$ cat config.mk
export PLATFORM = ihp-sg13g2
export DESIGN_NAME = microcode_bootstrapper
export DESIGN_NICKNAME = d
export VERILOG_FILES = /design/src/rtl/microcode_bootstrapper.sv
export SDC_FILE = /design/constraint.sdc
export NUM_CORES = 1
export LEC_CHECK = 0
export BUFFER_PORTS_ARGS = -buffer_cell sg13g2_buf_4
export CAP_MARGIN = 20
export CELL_PAD_IN_SITES_DETAIL_PLACEMENT = 0
export CELL_PAD_IN_SITES_GLOBAL_PLACEMENT = 1
export CORE_UTILIZATION = 45
export DETAILED_ROUTE_END_ITERATION = 8
export PLACE_DENSITY_LB_ADDON = 0.1
export RECOVER_POWER = 100
export SLEW_MARGIN = 10
export SYNTH_ARGS = -nofsm -noshare
export SYNTH_HDL_FRONTEND = slang
export SYNTH_SLANG_ARGS = --single-unit
$ cat constraint.sdc
create_clock -name CLK -period 2.1 [get_ports CLK]
set_input_delay 0.63 -clock CLK [delete_from_list [all_inputs] [get_ports CLK]]
set_output_delay 0.63 -clock CLK [all_outputs]
set_load 0.01 [all_outputs]
$ cat src/rtl/microcode_bootstrapper.sv
// microcode_bootstrapper: streams DEPTH bytes into the microcode SRAM
// bootstrap port, pulses the write strobe once per byte, then releases
// the CPU from reset. Optional checksum stage: BOOTSTRAP_CHECKSUM_EN.
module microcode_bootstrapper #(
   parameter int DEPTH = 4096
) (
   input  logic        CLK,
   input  logic        RST,
   input  logic [7:0]  SRC_DATA,
   input  logic        SRC_VALID,
   output logic        SRC_READY,
   output logic [11:0] BOOTSTRAP_ADDR,
   output logic [7:0]  BOOTSTRAP_DATA,
   output logic        BOOTSTRAP_N_WE,
   output logic        N_BOOTED,
   output logic        CPU_N_RST,
   output logic        BOOT_ERR
);

   typedef enum logic [2:0] {
      IDLE, LOAD, SETUP, STROBE, HOLD, CHECK, DONE, ERROR
   } state_t;

   localparam logic [11:0] LAST = 12'(DEPTH - 1);

   state_t      state;
   state_t      state_nx;
   logic        xfer;
   logic        last;
   logic [11:0] addr_nx;
   logic [7:0]  data_nx;

   // Ready is a pure state decode so the source never sees a glitch.
   assign SRC_READY = (state == LOAD) || (state == CHECK);
   assign xfer      = SRC_VALID && SRC_READY;
   assign last      = (BOOTSTRAP_ADDR == LAST);

`ifdef BOOTSTRAP_CHECKSUM_EN
   logic [7:0] acc;
   logic [7:0] sum;

   assign sum = acc + SRC_DATA;
`endif

   // State register
   always_ff @(posedge CLK or posedge RST) begin
      if (RST) state <= IDLE;
      else     state <= state_nx;
   end

   // Next-state decode
   always_comb begin
      state_nx = state;
      case (state)
         IDLE:   state_nx = LOAD;
         LOAD:   if (xfer) state_nx = SETUP;
         SETUP:  state_nx = STROBE;
         STROBE: state_nx = HOLD;
         HOLD: begin
            if (!last)
               state_nx = LOAD;
            else
`ifdef BOOTSTRAP_CHECKSUM_EN
               state_nx = CHECK;
`else
               state_nx = DONE;
`endif
         end
`ifdef BOOTSTRAP_CHECKSUM_EN
         CHECK: begin
            if (xfer)
               state_nx = (sum == 8'h00) ? DONE : ERROR;
         end
`endif
         default: state_nx = state;
      endcase
   end

   // Next values of the bootstrap bus
   always_comb begin
      addr_nx = BOOTSTRAP_ADDR;
      data_nx = BOOTSTRAP_DATA;
      if (state == LOAD && SRC_VALID)
         data_nx = SRC_DATA;
      if (state == HOLD && !last)
         addr_nx = BOOTSTRAP_ADDR + 12'd1;
   end

   // Registered outputs follow the state being entered
   always_ff @(posedge CLK or posedge RST) begin
      if (RST) begin
         BOOTSTRAP_ADDR <= 12'h000;
         BOOTSTRAP_DATA <= 8'h00;
         BOOTSTRAP_N_WE <= 1'b1;
         N_BOOTED       <= 1'b1;
         CPU_N_RST      <= 1'b0;
      end else begin
         BOOTSTRAP_ADDR <= addr_nx;
         BOOTSTRAP_DATA <= data_nx;
         BOOTSTRAP_N_WE <= (state_nx != STROBE);
         N_BOOTED       <= (state_nx != DONE);
         CPU_N_RST      <= (state_nx == DONE);
      end
   end

`ifdef BOOTSTRAP_CHECKSUM_EN
   // Running byte sum and sticky error flag
   always_ff @(posedge CLK or posedge RST) begin
      if (RST) begin
         acc      <= 8'h00;
         BOOT_ERR <= 1'b0;
      end else begin
         if (xfer) acc <= sum;
         BOOT_ERR <= (state_nx == ERROR);
      end
   end
`else
   assign BOOT_ERR = 1'b0;
`endif

endmodule

# Yosys cells after proc, flatten, opt, wreduce, memory -nomap -nowiden
# Cells that the tools add are included.
[word_totals] reg_bits=26 input_bits=11 out_inout_bits=25 wordCells=25
[classes] addsub=1 n_eq_ne=9 mux=3 reduce_logical=6
[ops] operator="one-hot mux 3 bit (5 select lines)" n=1
[ops] operator="adder 12 x 1 -> 12 bit, second input constant" n=1
[ops] operator="== test 12 bit, second input constant" n=1
[ops] operator="== test 3 bit, second input constant" n=3
[ops] operator="== test 3 x 2 -> 1 bit, second input constant" n=2
[ops] operator="two-way mux 3 bit" n=2
[ops] operator="== test 3 x 1 -> 1 bit, second input constant" n=1
[ops] operator="logical AND 1 bit" n=3
[ops] operator="logical NOT 3 bit" n=1
[ops] operator="inequality test 3 x 2 -> 1 bit, second input constant" n=1
[ops] operator="inequality test 3 bit, second input constant" n=1
[ops] operator="logical NOT 1 bit" n=1
[ops] operator="logical OR 1 bit" n=1

# Logic depth before layout (Yosys ltp)
# Gate-level depths: netlist of run 1.
[logic_depth] word_depth=6 depth_mapped=5

# Least setup slack after synthesis of run 1
# Ideal clock, no wire load.
[synth_timing] path_type="in2reg" from="in SRC_VALID" to="reg BOOTSTRAP_DATA[0]" setup_ps=122 arrival_ps=1131 t_required_ps=1978 setup_slack_ps=847 path_stages=3 path_cell_list="inv_1 > nor3_2 > mux2_1"
[synth_between] elab_chain_len=1
[synth_lines] item="start: declaration" line_no="10" rtl="input logic SRC_VALID,"
[synth_lines] item="logical AND 1 bit" line_no="83" rtl="if (state == LOAD && SRC_VALID)"
[synth_lines] item="end signal: assignment" line_no="99" rtl="BOOTSTRAP_DATA <= data_nx;"
[synth_lines] item="end: declaration" line_no="13" rtl="output logic [7:0] BOOTSTRAP_DATA,"
# No other way between the ends.
# A chain may end at the register's enable or synchronous reset.

# Worst setup path after layout of run 1
[layout_timing] from="reg state[0]" to="out SRC_READY"
[layout_between] elab_chain_len=2
[layout_lines] item="start: declaration" line_no="26" rtl="state_t state;"
[layout_lines] item="start signal: assignment" line_no="48" rtl="else state <= state_nx;"
[layout_lines] item="== test 3 x 1 -> 1 bit / == test 3 bit (equally long branches)" line_no="34" rtl="assign SRC_READY = (state == LOAD) || (state == CHECK);"
[layout_lines] item="logical OR 1 bit *" line_no="34"
[layout_lines] item="end: declaration" line_no="11" rtl="output logic SRC_READY,"
# Every way passes the cells marked *; elsewhere a longest branch is shown, timed or not.

==> flow_summary.ini, run 1 <==
[worst_setup_path]
slowest_delay_ns = 0.26
rr_worst_depth = 4
end_kind = output port
reg2reg_slack_ns = 0.87
cp.arrival_ns = 0.81
reg2reg_to = BOOTSTRAP_ADDR[5]$_DFFE_PP0P_
cp_cell_sequence = nor2b_1 > dlygate4sd2_1
worstReg2RegStart = state[0]$_DFF_PP0_
crit_type = flip-flop to output port
crit_path_start_kind = flip-flop
crit_required_ns = 1.47
cp_max_fo = 6
slowest_stage = dfrbpq_1

[cells_and_area]
final_nets = 164
num_antenna_cells = 0
drive_gt1_share_pct = 10.5
postLayoutCoreUtil_pct = 60.5
nFillCells = 246
syn_to_final_growth_pct = 23.7

[synth]
synth_compound_area_share_pct = 7.15
synthDistinctLibCells = 22
synthSimpleGateAreaFrac_pct = 18.1
ys_ff_latch = 26
avgSynthCellArea_um2 = 19.8
synth.most_common_cell = dfrbpq_1
synth_warnings = 1
synth_comb_area_leader = simple AND/OR/NAND/NOR gates
synth_flop_cell = dfrbpq_1
synthesis.nets = 120
synth_commonest_cells = dfrbpq_1, mux2_1, a21oi_1
yosysSeqAreaShare_pct = 59.1
synthXorXnorAreaFrac_pct = 0
netlist.area_leader.share_pct = 59.1
synth_area_um2 = 2160
synthMuxAreaShare_pct = 11.9
syn_inst = 109
synth_top_cell_by_area = dfrbpq_1
synth.area.top_cells = dfrbpq_1, mux2_1, a21oi_1, nand2_1, o21ai_1

[timing]
period_minus_slack_ns = 1.44
post-route-period-util_pct = 68.7
drv_fanout = 0
setup_viol = 0
slew_headroom_pct = 86.8
maxSlewViolCount = 0
hold_viol_final = 0
worst_slew_pin_slew_ns = 0.331
skew_ns = 0.00997
fmax_mhz = 693
rsz0062_at_grt = no
setup_tns_ns = 0

[grt]
grt_pass1_vias = 932
grt.total_usage_pct = 4.92
grt-ovfl-total = 0
grt_pass1_wl_mm = 5.80
grt_max_degree = 9
antenna_found_initial = 0

[clocking]
hold_buffers = 0
clk_latency_ns = 0.21
cts_tree = done
cts_made_buffers = 5
cts-root-buf = buf_2
clock-sinks = 26
clk_pin_slew_ns = 0.08
cts_max_level = 2
cts_buffer_depth = 2
postCtsSetupRepairBufs = 0
cts_resized = 0

[drt]
num_vias = 902
drt_wl_total_mm = 3.70
drt_iter0_markers = 51
drc = 0
wl_per_cell_um = 24.2
drtAntennaViolNets = 0
drtPass1Iterations = 4
avgViaCountPerCell = 5.90

[worst_hold_path]
min_from = BOOTSTRAP_DATA[1]$_DFFE_PP0P_
holdPathEnd = BOOTSTRAP_DATA[1]$_DFFE_PP0P_
hold_class = flip-flop to flip-flop
hold_depth = 1

[die]
io_pins = 36
core_um2 = 4410
tapCellCount = 0
die_w_um = 104
initial_core_util_pct = 48.9
die_area_um2 = 10900
fp-row-count = 17
dieHeight_um = 104

[power_and_ir_drop]
peakVddDrop_mv = 4.01
combPwrFrac_pct = 24.5
switchingPower_uw = 316
power.density_nw_per_um2 = 538
intPower_mw = 1.12
p_leak_nw = 118
swShare_pct = 22.0
seqPwrFrac_pct = 65.1
p_clk_share_pct = 10.4

[placed_design]
port_buffers = 34
gp_congestion = 0.459
dp_hpwl_mm = 3.00

[outcome]
outcome = finished, final reports clean

[run]
maxCapViolations = 0
through the flow:
step / hold slack, ns / std cells / cell area [um2] / setup WS [ns] / power [mW]
floorplan: 0.282 / 109 / 2160 / 0.815 / 1.13
global placement: 0.302 / 146 / 2670 / 0.694 / 1.35
detailed placement: 0.314 / 146 / 2670 / 0.670 / 1.35
CTS: 0.333 / 153 / 2730 / 0.748 / 1.50
global route: 0.341 / 153 / 2670 / 0.589 / 1.51
finish: 0.323 / 153 / 2670 / 0.657 / 1.43
cell families (layout without fill, tap and decap cells):
kind of cell	Yosys count	in the layout
AO/OA/AOI/OAI	17	17
buffers and inverters	12	56
flip-flops	26	26
multiplexers	14	14
other	1	1
AND/OR/NAND/NOR	39	39
power groups by stage:
stage	Sequential (mW)	Combinational, mW	Clock, mW
floorplan	0.959	0.172	0
global placement	0.958	0.388	0
detailed placement	0.961	0.394	0
CTS	0.947	0.396	0.154
global route	0.946	0.392	0.173
finish	0.934	0.351	0.150
state kept, by name, summed over array words and instances (netlist names):
signal	count
state	3
CPU_N_RST	1
BOOTSTRAP_DATA	8
N_BOOTED	1
BOOTSTRAP_ADDR	12
BOOTSTRAP_N_WE	1
layout make-up:
| cell class | count | area [um2] | share of cell area (%) |
|---|---|---|---|
| inverters | 9 | 49.0 | 1.84 |
| flip-flops and latches | 26 | 1270 | 47.8 |
| repair buffers | 40 | 515 | 19.3 |
| multi-input cells | 70 | 766 | 28.7 |
| clock buffers | 5 | 45.4 | 1.70 |
| tie cells | 1 | 7.26 | 0.272 |
| clock inverters | 2 | 10.9 | 0.408 |
critical path, delay by kind of cell (launching register included):
kind	cells	cell delay [ns]
and+or+nand+nor	1	0.12
DFF	1	0.26
buffers and inverters	1	0.22
routing by layer:
metal,vias to the layer above,GRT usage [%],wire length [um]
Metal2,413,12.0,2020
Metal1,480,-,-
Metal4,0,0,23
Metal5,-,0,0
Metal3,9,8.11,1660
worst max path at each step:
stage,start,cells past startpoint,end,slack (ns)
global placement,SRC_VALID,5,BOOTSTRAP_DATA[5]$_DFFE_PP0P_,0.69
floorplan,RST,1,BOOTSTRAP_ADDR[0]$_DFFE_PP0P_,0.82
CTS,state[0]$_DFF_PP0_,2,SRC_READY,0.75
finish,state[0]$_DFF_PP0_,2,SRC_READY,0.66
detailed placement,SRC_VALID,5,BOOTSTRAP_DATA[6]$_DFFE_PP0P_,0.67
global route,state[0]$_DFF_PP0_,2,SRC_READY,0.59
cells in the final DEF, fill, tap and decap left out:
master          n
and3_1          1
buf_1           9
nor2b_1         3
dfrbpq_1       26
buf_2           5
nand3_1         5
o21ai_1         6
nor4_1          1
nand4_1         3
buf_4           8
nor3_1          5
a21oi_1        11
inv_1          11
or4_2           1
tielo           1
nor2_1          7
nand2_1         9
nand2b_1        3
mux2_2          1
nor4_2          1
dlygate4sd2_1  23
mux2_1         13
No activity file was read; power rests on OpenSTA's default activity.
==> inputs of run 2 (changes only) <==
--- a/config.mk
+++ b/config.mk
@@ -5,11 +5,12 @@
 export SDC_FILE = /design/constraint.sdc
 export NUM_CORES = 1
 export LEC_CHECK = 0
+export ABC_AREA = 1
 export BUFFER_PORTS_ARGS = -buffer_cell sg13g2_buf_4
 export CAP_MARGIN = 20
 export CELL_PAD_IN_SITES_DETAIL_PLACEMENT = 0
 export CELL_PAD_IN_SITES_GLOBAL_PLACEMENT = 1
-export CORE_UTILIZATION = 45
+export CORE_UTILIZATION = 37
 export DETAILED_ROUTE_END_ITERATION = 8
 export PLACE_DENSITY_LB_ADDON = 0.1
 export RECOVER_POWER = 100
==> constraint.sdc (replaced) <==
create_clock -name CLK -period 1.2 [get_ports CLK]
set_input_delay 0.36 -clock CLK [delete_from_list [all_inputs] [get_ports CLK]]
set_output_delay 0.36 -clock CLK [all_outputs]
set_load 0.01 [all_outputs]
==> flow_summary.ini, run 2 <==
[outcome]
outcome = finished, violations left
violations = setup timing

[synth]
netlist.area_leader.share_pct = 59.5
synth.area.top_cells = dfrbpq_1, mux2_1, xnor2_1, nand2_1, inv_1
synthesis.nets = 122
synth.most_common_cell = dfrbpq_1
synth_commonest_cells = dfrbpq_1, inv_1, nand2_1
ys_ff_latch = 26
synthXorXnorAreaFrac_pct = 6.78
synthMuxAreaShare_pct = 6.78
synth_compound_area_share_pct = 4.83
synth_warnings = 1
synthSimpleGateAreaFrac_pct = 16.4
synth_flop_cell = dfrbpq_1
avgSynthCellArea_um2 = 19.3
yosysSeqAreaShare_pct = 59.5
synth_area_um2 = 2140
syn_inst = 111
synth_top_cell_by_area = dfrbpq_1
synth_comb_area_leader = simple AND/OR/NAND/NOR gates
synthDistinctLibCells = 21

[die]
core_um2 = 5410
die_w_um = 111
initial_core_util_pct = 39.6
fp-row-count = 19
dieHeight_um = 111
tapCellCount = 0
die_area_um2 = 12300
io_pins = 36

[drt]
routed-wl-metal3_mm = 1.81
wl_metal4_um = 31
wl_per_cell_um = 20.9
drt_iter0_markers = 63
drc = 0
drtPass1Iterations = 4
metal2_length_mm = 2.14
num_vias = 972
drt_wl_total_mm = 3.99
avgViaCountPerCell = 5.09
drtAntennaViolNets = 0

[cells_and_area]
syn_to_final_growth_pct = 43.1
num_antenna_cells = 0
largest_register_ffs = 12
drive_gt1_share_pct = 23.0
reg_top3 = BOOTSTRAP_ADDR x12, BOOTSTRAP_DATA x8, state x3
final_nets = 201
final_common_cell = buf_1
nFillCells = 312
regMostFlops = BOOTSTRAP_ADDR
most-common-layout-cells = buf_1, dfrbpq_1, buf_4

[worst_setup_path]
cp_cell_sequence = nand2_2 > nor3_2 > nand4_1 > nor3_2 > nand4_1 > buf_2 > buf_2 > nand3_1 > xnor2_1
crit_required_ns = 1.27
slowest_delay_ns = 0.21
end_kind = flip-flop
cp_max_fo = 4
cp.arrival_ns = 1.29
crit_path_start_kind = flip-flop
slowest_stage = dfrbpq_2
crit_type = flip-flop to flip-flop

[clocking]
cts_made_buffers = 5
cts-root-buf = buf_4
cts_tree = done
clock-sinks = 26
hold_buffers = 0
clk_latency_ns = 0.19
cts_buffer_depth = 2
clk_pin_slew_ns = 0.05
cts_max_level = 2

[placed_design]
dp_slack_ns = -0.0807
port_buffers = 34
gp_congestion = 0.459
dp_hpwl_mm = 2.93

[timing]
worst_slew_pin_slew_ns = 0.223
post-route-period-util_pct = 102
skew_ns = 0.00655
setup_viol = 13
whs_ns = 0.311
rsz0062_at_grt = yes
period_minus_slack_ns = 1.23
hold_viol_final = 0
timing.final.ws_setup_ns = -0.0271
slew_headroom_pct = 91.1
drv_fanout = 0
fmax_mhz = 815
maxSlewViolCount = 0

[power_and_ir_drop]
p_leak_nw = 161
peakVddDrop_mv = 8.78
power.density_nw_per_um2 = 985

[run]
maxCapViolations = 0

[grt]
grt_pass1_vias = 1033
grt_pass1_wl_mm = 6.44
grt-ovfl-total = 0
grt_max_degree = 9
antenna_found_initial = 0
grt.total_usage_pct = 4.71

[worst_hold_path]
hold_class = flip-flop to flip-flop
==> run 2: power by group <==
group / switching (mW) / internal [mW]
combinational: 0.446 / 0.570
sequential: 0.0902 / 1.56
clock: 0.181 / 0.168
total: 0.717 / 2.30
==> run 2: layout make-up <==
type | count | area (um2) | share of cell area (%)
clock buffers | 6 | 79.8 | 2.61
multi-input cells | 67 | 787 | 25.7
inverters | 14 | 79.8 | 2.61
clock inverters | 2 | 10.9 | 0.355
tie cells | 1 | 7.26 | 0.237
flip-flops and latches | 26 | 1280 | 41.7
repair buffers | 75 | 820 | 26.8
==> run 2: stage by stage <==
| stage | total power [mW] | cells | cell area, um2 | util [%] | TNS, ns |
|---|---|---|---|---|---|
| finish | 3.02 | 191 | 3060 | 56.6 | -0.206 |
| global route | 3.19 | 191 | 3060 | 56.6 | -1.55 |
| CTS | 3.08 | 188 | 3050 | 56.4 | -0.244 |
| detailed placement | 2.62 | 163 | 2790 | 51.6 | -0.922 |
| global placement | 2.61 | 163 | 2790 | 51.6 | -0.822 |
| floorplan | 2.14 | 111 | 2150 | - | -0.712 |
==> run 2: worst paths after layout <==
| check | startpoint | endpoint | slack (ns) | depth (start not counted) |
|---|---|---|---|---|
| min in group asynchronous | RST | BOOTSTRAP_DATA[4]$_DFFE_PP0P_ | 0.56 | 2 |
| hold / removal | BOOTSTRAP_ADDR[8]$_DFFE_PP0P_ | BOOTSTRAP_ADDR[8]$_DFFE_PP0P_ | 0.31 | 2 |
| hold reg to reg | BOOTSTRAP_ADDR[8]$_DFFE_PP0P_ | BOOTSTRAP_ADDR[8]$_DFFE_PP0P_ | 0.31 | 2 |
| max in group asynchronous | RST | state[1]$_DFF_PP0_ | 0.35 | 3 |
| setup reg to reg | BOOTSTRAP_ADDR[1]$_DFFE_PP0P_ | BOOTSTRAP_ADDR[9]$_DFFE_PP0P_ | -0.03 | 9 |
| setup / recovery | BOOTSTRAP_ADDR[1]$_DFFE_PP0P_ | BOOTSTRAP_ADDR[9]$_DFFE_PP0P_ | -0.03 | 9 |
==> run 2: repair_timing <==
action,in CTS,in global routing
gates resized for setup,9,2
setup buffers,17,5
pin swaps,4,4
setup endpoints to repair,14,17
gates cloned,0,0
==> run 2: cell families (layout without fill, tap and decap cells) <==
family | count (synthesis) | after routing
XOR/XNOR | 10 | 10
AO/OA/AOI/OAI | 11 | 11
AND/OR/NAND/NOR | 38 | 38
flip-flops | 26 | 26
buffers and inverters | 17 | 97
multiplexers | 8 | 8
other | 1 | 1
==> run 2: worst max-delay path, delay by kind of cell, from the launching register on <==
family / cells / cell delay, ns
xor gates and xnor gates: 1 / 0.10
and+or+nand+nor: 6 / 0.59
DFF: 1 / 0.21
buffers and inverters: 2 / 0.20
==> run 2: layer usage <==
layer	track usage [%]	share of wire, %	vias to the layer above
Metal4	0	0.78	0
Metal5	0	0	-
Metal1	-	-	542
Metal3	7.45	45	8
Metal2	11.9	54	422
